--- src/rtl/noc_traffic_gen.sv ---
// rtl/noc_traffic_gen.sv - per-node NoC packet source with selectable traffic pattern
// Emits multi-flit packets (head/body/tail) under valid/ready, rotating VCs per packet.
module noc_traffic_gen #(
  parameter int NUM_OF_NODES            = 8,
  parameter int FLIT_DATA_WIDTH         = 16,
  parameter int NUM_OF_VIRTUAL_CHANNELS = 2,
  parameter int NODE_ID                 = 0,
  parameter int PACKET_LENGTH           = 4,
  parameter int NUM_OF_PACKETS          = 4,
  parameter int INTER_PACKET_GAP        = 2,
  localparam int DEST_NODE_WIDTH        = $clog2(NUM_OF_NODES),
  localparam int VC_WIDTH               = $clog2(NUM_OF_VIRTUAL_CHANNELS),
  localparam int FLIT_TOTAL_WIDTH       = 2 + VC_WIDTH + FLIT_DATA_WIDTH
) (
  input  logic                        i_clk,
  input  logic                        i_rst_n,
  input  logic                        i_start,
  input  logic [1:0]                  i_mode,
  input  logic                        i_flit_ready,
  output logic [FLIT_TOTAL_WIDTH-1:0] o_flit_out,
  output logic                        o_flit_valid,
  output logic                        o_busy,
  output logic                        o_done,
  output logic [7:0]                  o_packets_sent
);

  localparam int DW   = DEST_NODE_WIDTH;
  localparam int FDW  = FLIT_DATA_WIDTH;
  localparam int IDXW = (PACKET_LENGTH > 1) ? $clog2(PACKET_LENGTH) : 1;
  localparam logic [DW-1:0]   SELF      = DW'(NODE_ID);
  localparam logic [IDXW-1:0] LAST_BODY = IDXW'((PACKET_LENGTH >= 2) ? PACKET_LENGTH - 2 : 0);
  localparam logic [7:0]      LAST_PKT  = 8'(NUM_OF_PACKETS - 1);
  localparam logic [3:0]      GAP_LAST  = 4'((INTER_PACKET_GAP > 0) ? INTER_PACKET_GAP - 1 : 0);

  typedef enum logic [2:0] {S_IDLE, S_HEAD, S_BODY, S_TAIL, S_GAP, S_DONE} state_t;

  state_t                r_state, w_state_nxt;
  logic [DW-1:0]         r_dest, w_dest_nxt, w_dest;
  logic [7:0]            r_seq, w_seq_nxt;
  logic [IDXW-1:0]       r_idx, w_idx_nxt;
  logic [3:0]            r_gap, w_gap_nxt;
  logic [7:0]            r_sent, w_sent_nxt;
  logic                  r_busy, w_busy_nxt;
  logic                  r_done, w_done_nxt;
  logic                  r_valid, w_valid_nxt;
  logic [FLIT_TOTAL_WIDTH-1:0] r_flit, w_flit_nxt;
  logic                  w_accept, w_tail_acc;
  logic [1:0]            w_type;
  logic [VC_WIDTH-1:0]   w_vc;
  logic [FDW-1:0]        w_payload;

  assign w_accept   = r_valid && i_flit_ready;
  assign w_tail_acc = w_accept && (r_state == S_TAIL || (r_state == S_HEAD && PACKET_LENGTH == 1));

  // Ring arithmetic wraps by truncation since the node count is a power of two.
  always_comb begin
    case (i_mode)
      2'd0:    w_dest = DW'(NODE_ID + 1);
      2'd1:    w_dest = '0;
      2'd2:    w_dest = DW'(NODE_ID + NUM_OF_NODES - 1);
      default: w_dest = DW'(NODE_ID + NUM_OF_NODES / 2);
    endcase
  end

  always_ff @(posedge i_clk or negedge i_rst_n) begin
    if (!i_rst_n) begin
      r_state <= S_IDLE;
      r_dest  <= '0;
      r_seq   <= '0;
      r_idx   <= '0;
      r_gap   <= '0;
      r_sent  <= '0;
      r_busy  <= 1'b0;
      r_done  <= 1'b0;
      r_valid <= 1'b0;
      r_flit  <= '0;
    end else begin
      r_state <= w_state_nxt;
      r_dest  <= w_dest_nxt;
      r_seq   <= w_seq_nxt;
      r_idx   <= w_idx_nxt;
      r_gap   <= w_gap_nxt;
      r_sent  <= w_sent_nxt;
      r_busy  <= w_busy_nxt;
      r_done  <= w_done_nxt;
      r_valid <= w_valid_nxt;
      r_flit  <= w_flit_nxt;
    end
  end

  always_comb begin
    w_state_nxt = r_state;
    w_dest_nxt  = r_dest;
    w_seq_nxt   = r_seq;
    w_idx_nxt   = r_idx;
    w_gap_nxt   = r_gap;
    w_sent_nxt  = r_sent;
    w_busy_nxt  = r_busy;
    w_done_nxt  = r_done;
    case (r_state)
      S_IDLE, S_DONE: begin
        if (i_start) begin
          w_dest_nxt = w_dest;
          w_sent_nxt = '0;
          w_seq_nxt  = '0;
          w_idx_nxt  = '0;
          if (w_dest == SELF) begin
            w_state_nxt = S_DONE;
            w_busy_nxt  = 1'b0;
            w_done_nxt  = 1'b1;
          end else begin
            w_state_nxt = S_HEAD;
            w_busy_nxt  = 1'b1;
            w_done_nxt  = 1'b0;
          end
        end
      end
      S_HEAD: begin
        if (w_accept && PACKET_LENGTH > 1) begin
          w_state_nxt = (PACKET_LENGTH == 2) ? S_TAIL : S_BODY;
          w_idx_nxt   = IDXW'(1);
        end
      end
      S_BODY: begin
        if (w_accept) begin
          w_idx_nxt = r_idx + 1'b1;
          if (r_idx == LAST_BODY) w_state_nxt = S_TAIL;
        end
      end
      S_GAP: begin
        if (r_gap == GAP_LAST) w_state_nxt = S_HEAD;
        else                   w_gap_nxt   = r_gap + 1'b1;
      end
      default: ;
    endcase
    if (w_tail_acc) begin
      w_sent_nxt = r_sent + 8'd1;
      w_seq_nxt  = r_seq + 8'd1;
      w_idx_nxt  = '0;
      w_gap_nxt  = '0;
      if (r_sent == LAST_PKT) begin
        w_state_nxt = S_DONE;
        w_busy_nxt  = 1'b0;
        w_done_nxt  = 1'b1;
      end else if (INTER_PACKET_GAP > 0) begin
        w_state_nxt = S_GAP;
      end else begin
        w_state_nxt = S_HEAD;
      end
    end
  end

  // Flit is built from next-state values so it lands in a register with no ready-to-output path.
  always_comb begin
    w_valid_nxt = (w_state_nxt == S_HEAD) || (w_state_nxt == S_BODY) || (w_state_nxt == S_TAIL);
    w_vc        = VC_WIDTH'(w_seq_nxt % NUM_OF_VIRTUAL_CHANNELS);
    w_payload   = '0;
    w_type      = 2'b00;
    if (w_state_nxt == S_HEAD) begin
      w_type                      = (PACKET_LENGTH == 1) ? 2'b11 : 2'b01;
      w_payload[FDW-1 -: DW]      = w_dest_nxt;
      w_payload[FDW-DW-1 -: DW]   = SELF;
    end else begin
      w_type                      = (w_state_nxt == S_BODY) ? 2'b10 : 2'b00;
      w_payload[FDW-1 -: DW]      = SELF;
      w_payload[FDW-DW-1 -: 8]    = w_seq_nxt;
      w_payload[IDXW-1:0]         = w_idx_nxt;
    end
    w_flit_nxt = w_valid_nxt ? {w_type, w_vc, w_payload} : '0;
  end

  assign o_flit_out     = r_flit;
  assign o_flit_valid   = r_valid;
  assign o_busy         = r_busy;
  assign o_done         = r_done;
  assign o_packets_sent = r_sent;

endmodule

--- config.mk ---
export PLATFORM = ihp-sg13g2
export DESIGN_NAME = noc_traffic_gen
export DESIGN_NICKNAME = d
export VERILOG_FILES = /design/src/rtl/noc_traffic_gen.sv
export SDC_FILE = /design/constraint.sdc
export NUM_CORES = 1
export LEC_CHECK = 0
export BUFFER_PORTS_ARGS = -buffer_cell sg13g2_buf_4
export CAP_MARGIN = 20
export CORE_ASPECT_RATIO = 1.1
export CORE_UTILIZATION = 60
export DETAILED_ROUTE_END_ITERATION = 10
export MAX_ROUTING_LAYER = Metal4
export PLACE_DENSITY = 0.86
export SYNTH_ARGS = -nofsm -noshare
export SYNTH_HDL_FRONTEND = slang
export SYNTH_SLANG_ARGS = --single-unit
export TNS_END_PERCENT = 30
--- constraint.sdc ---
create_clock -name i_clk -period 1.9 [get_ports i_clk]
set_clock_uncertainty 0.2 [all_clocks]
set_input_delay 0.19 -clock i_clk [delete_from_list [all_inputs] [get_ports i_clk]]
set_output_delay 0.19 -clock i_clk [all_outputs]
set_load 0.1 [all_outputs]
==> implementation parameters, run 1 <==
Parameter                              Value

STA
  Least-Margin Pin Slew ... 0.252 ns
  Pins over their slew limit ... 0
  Worst slew slack as a fraction of its limit ... 90.0%
  Final-report hold violation count ... 0
  Fmax ... 621 MHz
  Pins over their fanout limit ... 0
  Post-layout min period ... 1.61 ns
  Post-Route Setup TNS ... 0 ns
  Share of the clock period used by the worst path after layout ... 84.7%
  Number of failing setup endpoints in the final timing report ... 0
  RSZ-0062 raised after global routing ... no

Detailed routing
  Metal2 wire length ... 3.59 mm
  Routed length on Metal4 ... approximately 190 um
  1st-pass router iterations ... 4
  Number of nets with antenna violations after routing ... 0
  Metal3 routed WL ... 2.63 mm
  Routed WL per cell ... 23.0 um
  Vias per Instance ... 6.29
  Routed vias ... approximately 1.8k
  Number of remaining DRC errors ... 0
  Total wire length after detailed routing ... 6.40 mm
  DRC violation total after the first TritonRoute iteration ... 100

Global routing
  Maximum number of pins on one net before global-route repair ... 9
  GRT Total Usage ... 9.76%
  Antenna violations before repair ... 0
  Residual overflow from global routing ... 0
  Global-route wire length before repair ... 10.6 mm
  Vias in the first global route ... 1734

Floorplan
  Core Footprint ... roughly 6500 sq um
  Die Span Y ... between 100 and 150 um
  Horizontal extent of the die ... 113 um
  Boundary Pins ... 36
  Number of well taps ... 0
  Std cell rows ... 22
  Starting utilization of the core area ... 62.4%
  Die Outline Area ... 13700 sq um

Synthesis
  Simple-gate portion of the synthesized area ... 23.8%
  Largest family of logic cells by synthesized area ... simple AND/OR/NAND/NOR gates
  Instance count of the mapped netlist ... 227
  Synth area leaders ... sg13g2_dfrbpq_1 (57%), sg13g2_o21ai_1 (4.3%), sg13g2_nand2_1 (3.6%)
  Number of synthesized register bits ... between 40 and 50
  Register area share after synthesis ... 57.0%
  Area fraction in compound gates after synthesis ... between 9 and 10%
  Cell area after synthesis ... 4040 sq um
  Post-synthesis area per instance ... 17.8 sq um
  Area leader, netlist ... sg13g2_dfrbpq_1
  Area fraction of the dominant cell type after synthesis ... 57.0%
  YS warnings ... 1
  Post-synth cell types ... 34
  Share of cell area taken by muxes after synthesis ... ~2.2%
  Fraction of synthesized cell area in xor and xnor cells ... between 2 and 3%

Critical path
  Start-to-end type of the worst setup path ... register to register
  Arrival time of the worst setup path ... 1.51 ns
  Crit path largest cell delay ... 0.24 ns
  Crit path required time ... 1.80 ns
  Library cell contributing the largest single delay on the critical path ... sg13g2_dfrbpq_1
  Kind of start point of the critical path ... register
  Buffering stage count on the worst path with inverters included ... 2
  Top Family by Delay on Critical Path ... simple AND/OR/NAND/NOR gates
  Chain of cells forming the critical path ... buf_1 > nand3_1 > nor2_2 > buf_1 > nor2_2 > a21oi_1 > a21oi_1
  Critical-path maximum fanout ... 8
  Critical path endpoint category ... register

Pwr
  Power Dens Cells ... between 700 and 800 nW/um^2
  Worst ir drop on vdd ... 0.00528 V
  Leak pwr ... 138 nW

Clock network
  CTS root buf ... sg13g2_buf_4
  Clock transition at the register clock pins on the worst setup and hold paths after CTS ... 0.04 ns
  Number of CTS-inserted buffers ... 9
  Deepest clock path buffer count ... 2
  Clock tree from TritonCTS ... built
  Sink count of the clock tree ... 47
  Total number of H-tree levels ... 3
  Clk Latency, worst-skew pair ... 0.22 ns

Final layout
  Multi-input gate area in the final layout ... 1540 sq um
  Diodes inserted ... 0
  Highest-count cells in the layout ignoring fill and taps ... sg13g2_dfrbpq_1 (47), sg13g2_buf_4 (41), sg13g2_nand2_1 (20)
  Commonest non-fill, non-tap cell in the layout ... sg13g2_dfrbpq_1
  FF+latch area ... approximately 2300 sq um
  P&R area growth vs syn ... 16.1%
  Count of nets after finishing ... 285
  Fraction of final layout cells with drive strength greater than 1 ... around 18%
  Layout fillers ... 307
  Final cell area excluding filler cells ... 4690 sq um

Placed design
  Weighted congestion reported at the end of routability-driven placement ... about 0.6
  Placed standard-cell area ... 4520 sq um
  Input/output buffers ... 32
  DP Wirelength ... 4.92 mm

Status
  Outcome ... finished, final reports clean

Hold path
  Class of the tightest hold or removal check ... input port to register

Run
  Max Cap Viol ... 0
flip-flops by register name (all words and copies together), names as in the netlist:
| register | cells |
|---|---|
| r_state | 3 |
| o_flit_out | 16 |
| r_seq | 8 |
| r_gap | 4 |
| o_packets_sent | 8 |
| o_flit_valid | 1 |
| o_done | 1 |
| r_dest | 3 |
| r_idx | 2 |
| o_busy | 1 |
area by class of cell:
cell class / instances / area share (%)
sequential: 47 / 49.1
multi-input combinational: 155 / 32.9
timing repair buffer: 50 / 13.1
clock buffer: 9 / 2.79
inverter: 13 / 1.51
tie: 3 / 0.465
clock inverter: 1 / 0.116
path summary, 6_finish.rpt:
check / from / to / slack, ns / depth (start not counted)
worst min register to register: o_busy / o_busy / 0.11 / 2
worst max register to register: r_state[1] / o_packets_sent[1] / 0.29 / 7
worst min-delay path: i_mode[0] / r_dest[0] / 0.02 / 3
worst max-delay path: r_state[1] / o_packets_sent[1] / 0.29 / 7
min in group asynchronous: i_rst_n / r_seq[7] / 0.35 / 2
max in group asynchronous: i_rst_n / o_flit_out[1] / 0.67 / 4
through the flow:
stage | hold slack, ns | worst slack, ns | total power (W) | utilization, % | cells
CTS | 0.0117 | 0.310 | 0.00347 | 72.5 | 278
global route | 0.00948 | 0.142 | 0.00362 | 72.5 | 278
detailed placement | 0.0996 | 0.327 | 0.00309 | 69.9 | 266
finish | 0.0228 | 0.290 | 0.00345 | 72.5 | 278
floorplan | 0.0758 | 0.261 | 0.00280 | - | 229
global placement | 0.0815 | 0.367 | 0.00307 | 69.9 | 266
worst min-delay path: cells and delay by family:
kind                   cells  cell delay [ns]
buffers and inverters      2             0.10
muxes                      1             0.12
cells in the mapped netlist:
library cell / n
sg13g2_dfrbpq_1: 47
sg13g2_nand2_1: 20
sg13g2_o21ai_1: 19
sg13g2_nor2_1: 18
sg13g2_a21oi_1: 15
sg13g2_inv_1: 13
sg13g2_and2_1: 12
sg13g2_nand3_1: 9
sg13g2_nand4_1: 7
sg13g2_or2_1: 7
sg13g2_buf_1: 6
sg13g2_nor3_2: 6
sg13g2_mux2_1: 5
sg13g2_nand2b_1: 5
sg13g2_nor4_1: 5
sg13g2_nor3_1: 4
sg13g2_xnor2_1: 4
sg13g2_a221oi_1: 3
sg13g2_xor2_1: 3
sg13g2_a21o_1: 2
sg13g2_buf_2: 2
sg13g2_buf_4: 2
sg13g2_nor2_2: 2
sg13g2_a22oi_1: 1
sg13g2_and3_1: 1
sg13g2_and3_2: 1
sg13g2_and4_1: 1
sg13g2_buf_8: 1
sg13g2_nand2_2: 1
sg13g2_nand3b_1: 1
sg13g2_nor2b_1: 1
sg13g2_or3_1: 1
sg13g2_or4_1: 1
sg13g2_tielo: 1
repair_timing:
action	in CTS	in global routing
hold endpoints to repair	7	0
hold buffers	2	0
setup buffers	0	0
resized for setup	0	0
per-layer routing:
layer,share of wire (%),vias up,global-route usage [%]
Metal5,0,-,-
Metal4,2.9,0,0
Metal3,41,46,9.91
Metal2,56,794,19.3
Metal1,-,910,-
power by group:
part	internal [W]	switching [W]	total, W
Combinational	0.000381	0.000877	0.00126
Clock	0.000175	0.000192	0.000368
Sequential	0.00170	0.000127	0.00182
logic make-up after synthesis:
logic type,after synthesis
and+or+nand+nor,103
DFF,47
AOI/OAI and AO/OA,40
buffers and inverters,24
xor gates and xnor gates,7
muxes,5
other,1
Power figures use the tool's default switching activity.
==> run 2, diff against run 1 <==
--- a/config.mk
+++ b/config.mk
@@ -8,10 +8,10 @@
 export BUFFER_PORTS_ARGS = -buffer_cell sg13g2_buf_4
 export CAP_MARGIN = 20
 export CORE_ASPECT_RATIO = 1.1
-export CORE_UTILIZATION = 60
+export CORE_UTILIZATION = 56
 export DETAILED_ROUTE_END_ITERATION = 10
 export MAX_ROUTING_LAYER = Metal4
-export PLACE_DENSITY = 0.86
+export PLACE_DENSITY = 0.81
 export SYNTH_ARGS = -nofsm -noshare
 export SYNTH_HDL_FRONTEND = slang
 export SYNTH_SLANG_ARGS = --single-unit
==> constraint.sdc (replaced) <==
create_clock -name i_clk -period 1.6 [get_ports i_clk]
set_clock_uncertainty 0.2 [all_clocks]
set_input_delay 0.16 -clock i_clk [delete_from_list [all_inputs] [get_ports i_clk]]
set_output_delay 0.16 -clock i_clk [all_outputs]
set_load 0.1 [all_outputs]
==> implementation parameters, run 2 (synthesized netlist as in run 1, its figures left out) <==
Parameter                              Value

Global routing
  GRT Total Usage ... 9.46% (-0.30 points)
  Antenna violations before repair ... 0 (unchanged)
  Global-route wire length before repair ... 11.0 mm (+3.8%)
  Maximum number of pins on one net before global-route repair ... 9 (unchanged)
  Residual overflow from global routing ... 0 (unchanged)
  Vias in the first global route ... 1791 (+3.3%)

Floorplan
  Horizontal extent of the die ... 116 um (+2.4%)
  Starting utilization of the core area ... 57.6% (-4.8 points)
  Boundary Pins ... 36 (unchanged)
  Number of well taps ... 0 (unchanged)
  Die Outline Area ... 14400 sq um (+5.0%)
  Core Footprint ... 7010 sq um (+8.4%)
  Die Span Y ... 124 um (+2.5%)
  Std cell rows ... 23 (+4.5%)

Placed design
  Weighted congestion reported at the end of routability-driven placement ... 0.581 (-0.85%)
  Input/output buffers ... 32 (unchanged)
  Placement-stage worst setup slack ... 0.149 ns (-0.178 ns)
  Count of placed standard cells including taps ... 267 (+0.38%)
  DP Wirelength ... 4.99 mm (+1.3%)

Detailed routing
  Routed vias ... 1753 (+0.17%)
  Routed WL per cell ... 23.0 um (-0.17%)
  Number of nets with antenna violations after routing ... 0 (unchanged)
  Vias per Instance ... 6.13 (-2.6%)
  Metal3 routed WL ... 2.49 mm (-5.3%)
  Total wire length after detailed routing ... 6.57 mm (+2.7%)
  1st-pass router iterations ... 4 (unchanged)
  Routed length on Metal4 ... 164 um (-11%)
  Number of remaining DRC errors ... 0 (unchanged)
  Metal2 wire length ... 3.92 mm (+9.3%)
  DRC violation total after the first TritonRoute iteration ... 117 (+17%)

Final layout
  P&R area growth vs syn ... 17.9%
  Fraction of final layout cells with drive strength greater than 1 ... 18.9% (+0.54 points)
  Max reg flops ... 16 (unchanged)
  Highest-count cells in the layout ignoring fill and taps ... sg13g2_dfrbpq_1 (46), sg13g2_buf_4 (41), sg13g2_buf_1 (21)
  Diodes inserted ... 0 (unchanged)
  Count of nets after finishing ... 287 (+0.70%)
  Layout Cells excl Fill ... 286 (+2.9%)
  Commonest non-fill, non-tap cell in the layout ... sg13g2_dfrbpq_1

STA
  Post-layout min period ... 1.48 ns (-0.125 ns)
  Pins over their fanout limit ... 0 (unchanged)
  Least-Margin Pin Slew ... 0.241 ns (-0.0108 ns)
  Share of the clock period used by the worst path after layout ... 92.8% (+8.0 points)
  RSZ-0062 raised after global routing ... no
  Fmax ... 674 MHz (+8.4%)
  Worst slew slack as a fraction of its limit ... 90.4% (+0.43 points)
  Number of failing setup endpoints in the final timing report ... 0 (unchanged)
  Pins over their slew limit ... 0 (unchanged)
  Post-Route Setup TNS ... 0 ns (unchanged)
  Final worst setup slack ... 0.115 ns (-0.175 ns)
  Final-report hold violation count ... 0 (unchanged)

Clock network
  Clock tree from TritonCTS ... built
  Sink count of the clock tree ... 47 (unchanged)
  Total number of H-tree levels ... 3 (unchanged)
  CTS root buf ... sg13g2_buf_4
  Number of CTS-inserted buffers ... 9 (unchanged)
  Clock transition at the register clock pins on the worst setup and hold paths after CTS ... 0.05 ns (about the same)
  Clk Latency, worst-skew pair ... 0.23 ns (about the same)
  Deepest clock path buffer count ... 2 (unchanged)

Status
  Outcome ... finished, final reports clean

Critical path
  Arrival time of the worst setup path ... 1.39 ns (-0.12 ns)
  Kind of start point of the critical path ... register
  Crit path required time ... 1.50 ns (-0.30 ns)
  Start-to-end type of the worst setup path ... register to register
  Critical-path maximum fanout ... 8 (unchanged)
  Critical path endpoint category ... register

Pwr
  Power Dens Cells ... 876 nW/um^2 (+19%)
  Tot Pwr ... 0.00417 W (+21%)
  Leak pwr ... 170 nW (+24%)
  Worst ir drop on vdd ... 0.00680 V (+29%)

Hold path
  Class of the tightest hold or removal check ... input port to register

Run
  Max Cap Viol ... 0 (unchanged)
## run 2: cell types whose count changed in the layout (fill, tap and decap cells not counted)
cell,change
sg13g2_dlygate4sd3_1,+1
sg13g2_dfrbpq_1,-1
sg13g2_buf_1,+5
sg13g2_buf_2,+2
sg13g2_dfrbpq_2,+1
## run 2: metal layers
metal,global-route usage [%],share of wire (%),vias up
Metal4,0,2.5,0
Metal3,8.82,38,28
Metal5,-,0,-
Metal1,-,-,927
Metal2,19.8,60,798
## run 2: layout make-up
class	count	area [sq um]
flip-flops and latches	47	2300
fillers	334	2250
multi-input cells	155	1540
repair buffers	52	640
clock buffers	15	174
inverters	13	70.8
tie cells	3	21.8
clock inverters	1	5.44
## run 2: worst max-delay path, cell delays in order, from the launching register on
cell	delay, ns
sg13g2_dfrbpq_1	0.28
sg13g2_nand2b_1	0.21
sg13g2_nor2_2	0.12
sg13g2_buf_1	0.17
sg13g2_buf_1	0.18
sg13g2_nand3_1	0.10
sg13g2_o21ai_1	0.09
## run 2: where the power goes
group          internal, W  switching, W
Clock             0.000251      0.000253
Combinational     0.000452       0.00105
Sequential         0.00201      0.000154
Total              0.00272       0.00145
## run 2: path summary, 6_finish.rpt
| kind | start | slack (ns) | depth (start not counted) | endpoint |
|---|---|---|---|---|
| setup / recovery | r_state[0] | 0.12 | 6 | o_packets_sent[3] |
| hold / removal | i_start | 0.08 | 4 | r_idx[1] |
| setup reg to reg | r_state[0] | 0.12 | 6 | o_packets_sent[3] |
| hold reg to reg | o_busy | 0.11 | 2 | o_busy |
| max in group asynchronous | i_rst_n | 0.42 | 4 | o_flit_out[13] |
| min in group asynchronous | i_rst_n | 0.29 | 2 | o_packets_sent[1] |
## run 2: repair_timing
item / in CTS / in global routing
setup buffers: 0 / 0
hold buffers: 3 / 0
hold endpoints to repair: 6 / 0
gates resized for setup: 0 / 0
## run 2: per-stage QoR
step / area, sq um / hold WS, ns / util (%)
after floorplan: 4050 / 0.0570 / -
after global placement: 4530 / 0.0833 / 64.6
after global routing: 4760 / 0.0824 / 67.9
final: 4760 / 0.0756 / 67.9
after CTS: 4760 / 0.0626 / 67.9
after detailed placement: 4530 / 0.0970 / 64.6
==> run 3, diff against run 2 <==
--- a/config.mk
+++ b/config.mk
@@ -7,7 +7,6 @@
 export LEC_CHECK = 0
 export BUFFER_PORTS_ARGS = -buffer_cell sg13g2_buf_4
 export CAP_MARGIN = 20
-export CORE_ASPECT_RATIO = 1.1
 export CORE_UTILIZATION = 56
 export DETAILED_ROUTE_END_ITERATION = 10
 export MAX_ROUTING_LAYER = Metal4
==> implementation parameters, run 3 (synthesized netlist as in run 1, its figures left out) <==
Parameter                              Value

Global routing
  Vias in the first global route ... 1719 (-4.0%)
  Antenna violations before repair ... 0 (unchanged)
  GRT Total Usage ... 8.87% (-0.59 points)
  Global-route wire length before repair ... 10.2 mm (-7.2%)
  Residual overflow from global routing ... 0 (unchanged)
  Maximum number of pins on one net before global-route repair ... 9 (unchanged)

Detailed routing
  Total wire length after detailed routing ... 6.32 mm (-3.8%)
  Number of nets with antenna violations after routing ... 0 (unchanged)
  Vias per Instance ... 5.90 (-3.8%)
  Routed WL per cell ... 22.0 um (-4.5%)
  Number of remaining DRC errors ... 0 (unchanged)
  1st-pass router iterations ... 4 (unchanged)
  DRC violation total after the first TritonRoute iteration ... 77 (-34%)
  Routed vias ... 1698 (-3.1%)

Clock network
  Total number of H-tree levels ... 3 (unchanged)
  Sink count of the clock tree ... 47 (unchanged)
  Clock transition at the register clock pins on the worst setup and hold paths after CTS ... 0.05 ns (about the same)
  Clk Latency, worst-skew pair ... 0.23 ns (about the same)
  Number of CTS-inserted buffers ... 9 (unchanged)
  Buffers inserted during post-CTS setup optimization ... 0 (unchanged)
  Deepest clock path buffer count ... 2 (unchanged)
  Clock tree from TritonCTS ... built
  CTS root buf ... sg13g2_buf_4

Critical path
  Beginning of the worst register-to-register path ... r_state[1]
  Kind of start point of the critical path ... register
  Length in cells of the worst reg-to-reg path ... 6 (unchanged)
  Destination of the critical timing path ... o_packets_sent[3]
  Arrival time of the worst setup path ... 1.34 ns (-0.05 ns)
  Startpoint of the worst setup timing path ... r_state[1]
  Endpoint of the worst-slack reg-to-reg timing path ... o_packets_sent[3]
  Critical-path maximum fanout ... 8 (unchanged)
  Crit path required time ... 1.51 ns (about the same)
  Flop2flop setup slack ... 0.17 ns (+0.05 ns)
  Start-to-end type of the worst setup path ... register to register
  Critical path endpoint category ... register

Floorplan
  Number of well taps ... 0 (unchanged)
  Horizontal extent of the die ... 120 um (+3.4%)
  Std cell rows ... 22 (-4.3%)
  Die Outline Area ... 14400 sq um (about the same)
  Core Footprint ... 7030 sq um (+0.21%)
  Die Span Y ... 120 um (-3.3%)
  Boundary Pins ... 36 (unchanged)
  Starting utilization of the core area ... 57.5% (-0.12 points)

Pwr
  Worst ir drop on vdd ... 0.0146 V (+120%)
  Proportion of power drawn by flip-flops and latches ... 52.2% (+0.2 points)
  Net Sw Frac ... 34.5% (-0.37 points)
  Combinational fraction of design power ... 35.7% (-0.2 points)
  Net switching power ... 0.00143 W (-1.2%)
  Internal power ... 0.00273 W (+0.41%)
  Power Dens Cells ... 871 nW/um^2 (-0.58%)
  Clk pwr share ... 12.1% (about the same)
  Leak pwr ... 167 nW (-1.7%)

Placed design
  Count of placed standard cells including taps ... 269 (+0.75%)
  DP Wirelength ... 4.83 mm (-3.1%)
  Weighted congestion reported at the end of routability-driven placement ... 0.575 (-1.1%)
  Input/output buffers ... 32 (unchanged)

STA
  Pins over their fanout limit ... 0 (unchanged)
  Share of the clock period used by the worst path after layout ... 89.6% (-3.2 points)
  Least-Margin Pin Slew ... 0.212 ns (-0.0293 ns)
  RSZ-0062 raised after global routing ... no
  Worst slew slack as a fraction of its limit ... 91.6% (+1.2 points)
  Pins over their slew limit ... 0 (unchanged)
  Number of failing setup endpoints in the final timing report ... 0 (unchanged)
  Fmax ... 698 MHz (+3.6%)
  Post-layout min period ... 1.43 ns (-0.0517 ns)
  Post-Route Setup TNS ... 0 ns (unchanged)
  Final-report hold violation count ... 0 (unchanged)

Final layout
  Count of nets after finishing ... 289 (+0.70%)
  Diodes inserted ... 0 (unchanged)
  Max reg flops ... 16 (unchanged)
  P&R area growth vs syn ... 18.4%
  Layout Cells excl Fill ... 288 (+0.70%)
  Fraction of final layout cells with drive strength greater than 1 ... 19.1% (+0.22 points)
  Highest-count cells in the layout ignoring fill and taps ... sg13g2_dfrbpq_1 (46), sg13g2_buf_4 (41), sg13g2_buf_1 (23)
  Utilization after layout ... 68.0% (+0.14 points)
  Commonest non-fill, non-tap cell in the layout ... sg13g2_dfrbpq_1

Run
  Max Cap Viol ... 0 (unchanged)

Hold path
  Class of the tightest hold or removal check ... input port to register

Status
  Outcome ... finished, final reports clean
-- run 3: how the worst min path moves through the flow --
stage                        from  endpoint  slack, ns  cells after the start
final                     i_start  r_idx[1]       0.07                      4
after detailed placement   o_busy    o_busy       0.09                      2
after global placement     o_busy    o_busy       0.08                      2
after global routing      i_start  r_idx[1]       0.08                      4
after CTS                 i_start  r_idx[1]       0.06                      4
after floorplan           i_rst_n    o_busy       0.06                      0
-- run 3: per-stage QoR --
stage / cell area, sq um / total power [W] / hold slack, ns / setup slack, ns
after floorplan: 4050 / 0.00332 / 0.0570 / 0.117
after global placement: 4550 / 0.00366 / 0.0838 / 0.136
after detailed placement: 4550 / 0.00368 / 0.0928 / 0.144
after CTS: 4770 / 0.00418 / 0.0581 / 0.122
after global routing: 4780 / 0.00436 / 0.0833 / 0.0103
final: 4780 / 0.00416 / 0.0699 / 0.167
-- run 3: critical path: stages, from the launching register on --
cell and delay, ns:
sg13g2_dfrbpq_1 0.27, sg13g2_nand3_1 0.19, sg13g2_nor2_2 0.10, sg13g2_buf_1 0.18
sg13g2_buf_1 0.19, sg13g2_nand3_1 0.10, sg13g2_o21ai_1 0.09
-- run 3: per-layer routing --
metal	track usage (%)	wire [um]	part of all wire, %	vias up
Metal1	-	-	-	924
Metal2	16.8	3610	57	764
Metal3	9.59	2680	42	10
Metal4	0	31	0.49	0
Metal5	-	0	0	-
-- run 3: layout make-up --
| class | count | area, sq um |
|---|---|---|
| clock buffers | 15 | 174 |
| clock inverters | 1 | 5.44 |
| fillers | 353 | 2250 |
| inverters | 13 | 70.8 |
| multi-input cells | 155 | 1550 |
| flip-flops and latches | 47 | 2300 |
| tie cells | 3 | 21.8 |
| repair buffers | 54 | 655 |
-- run 3: timing repair --
item / CTS / global route
hold buffers: 3 / 0
resized for setup: 0 / 1
endpoints found under the hold margin: 7 / 0
endpoints found under the setup margin: 0 / 1
-- run 3: power groups by stage --
stage | Clock (W) | Combinational [W] | Sequential, W
final | 0.000502 | 0.00149 | 0.00217
after global routing | 0.000557 | 0.00161 | 0.00220
after CTS | 0.000518 | 0.00149 | 0.00217
after detailed placement | 0 | 0.00149 | 0.00219
after global placement | 0 | 0.00147 | 0.00219
after floorplan | 0 | 0.000691 | 0.00263
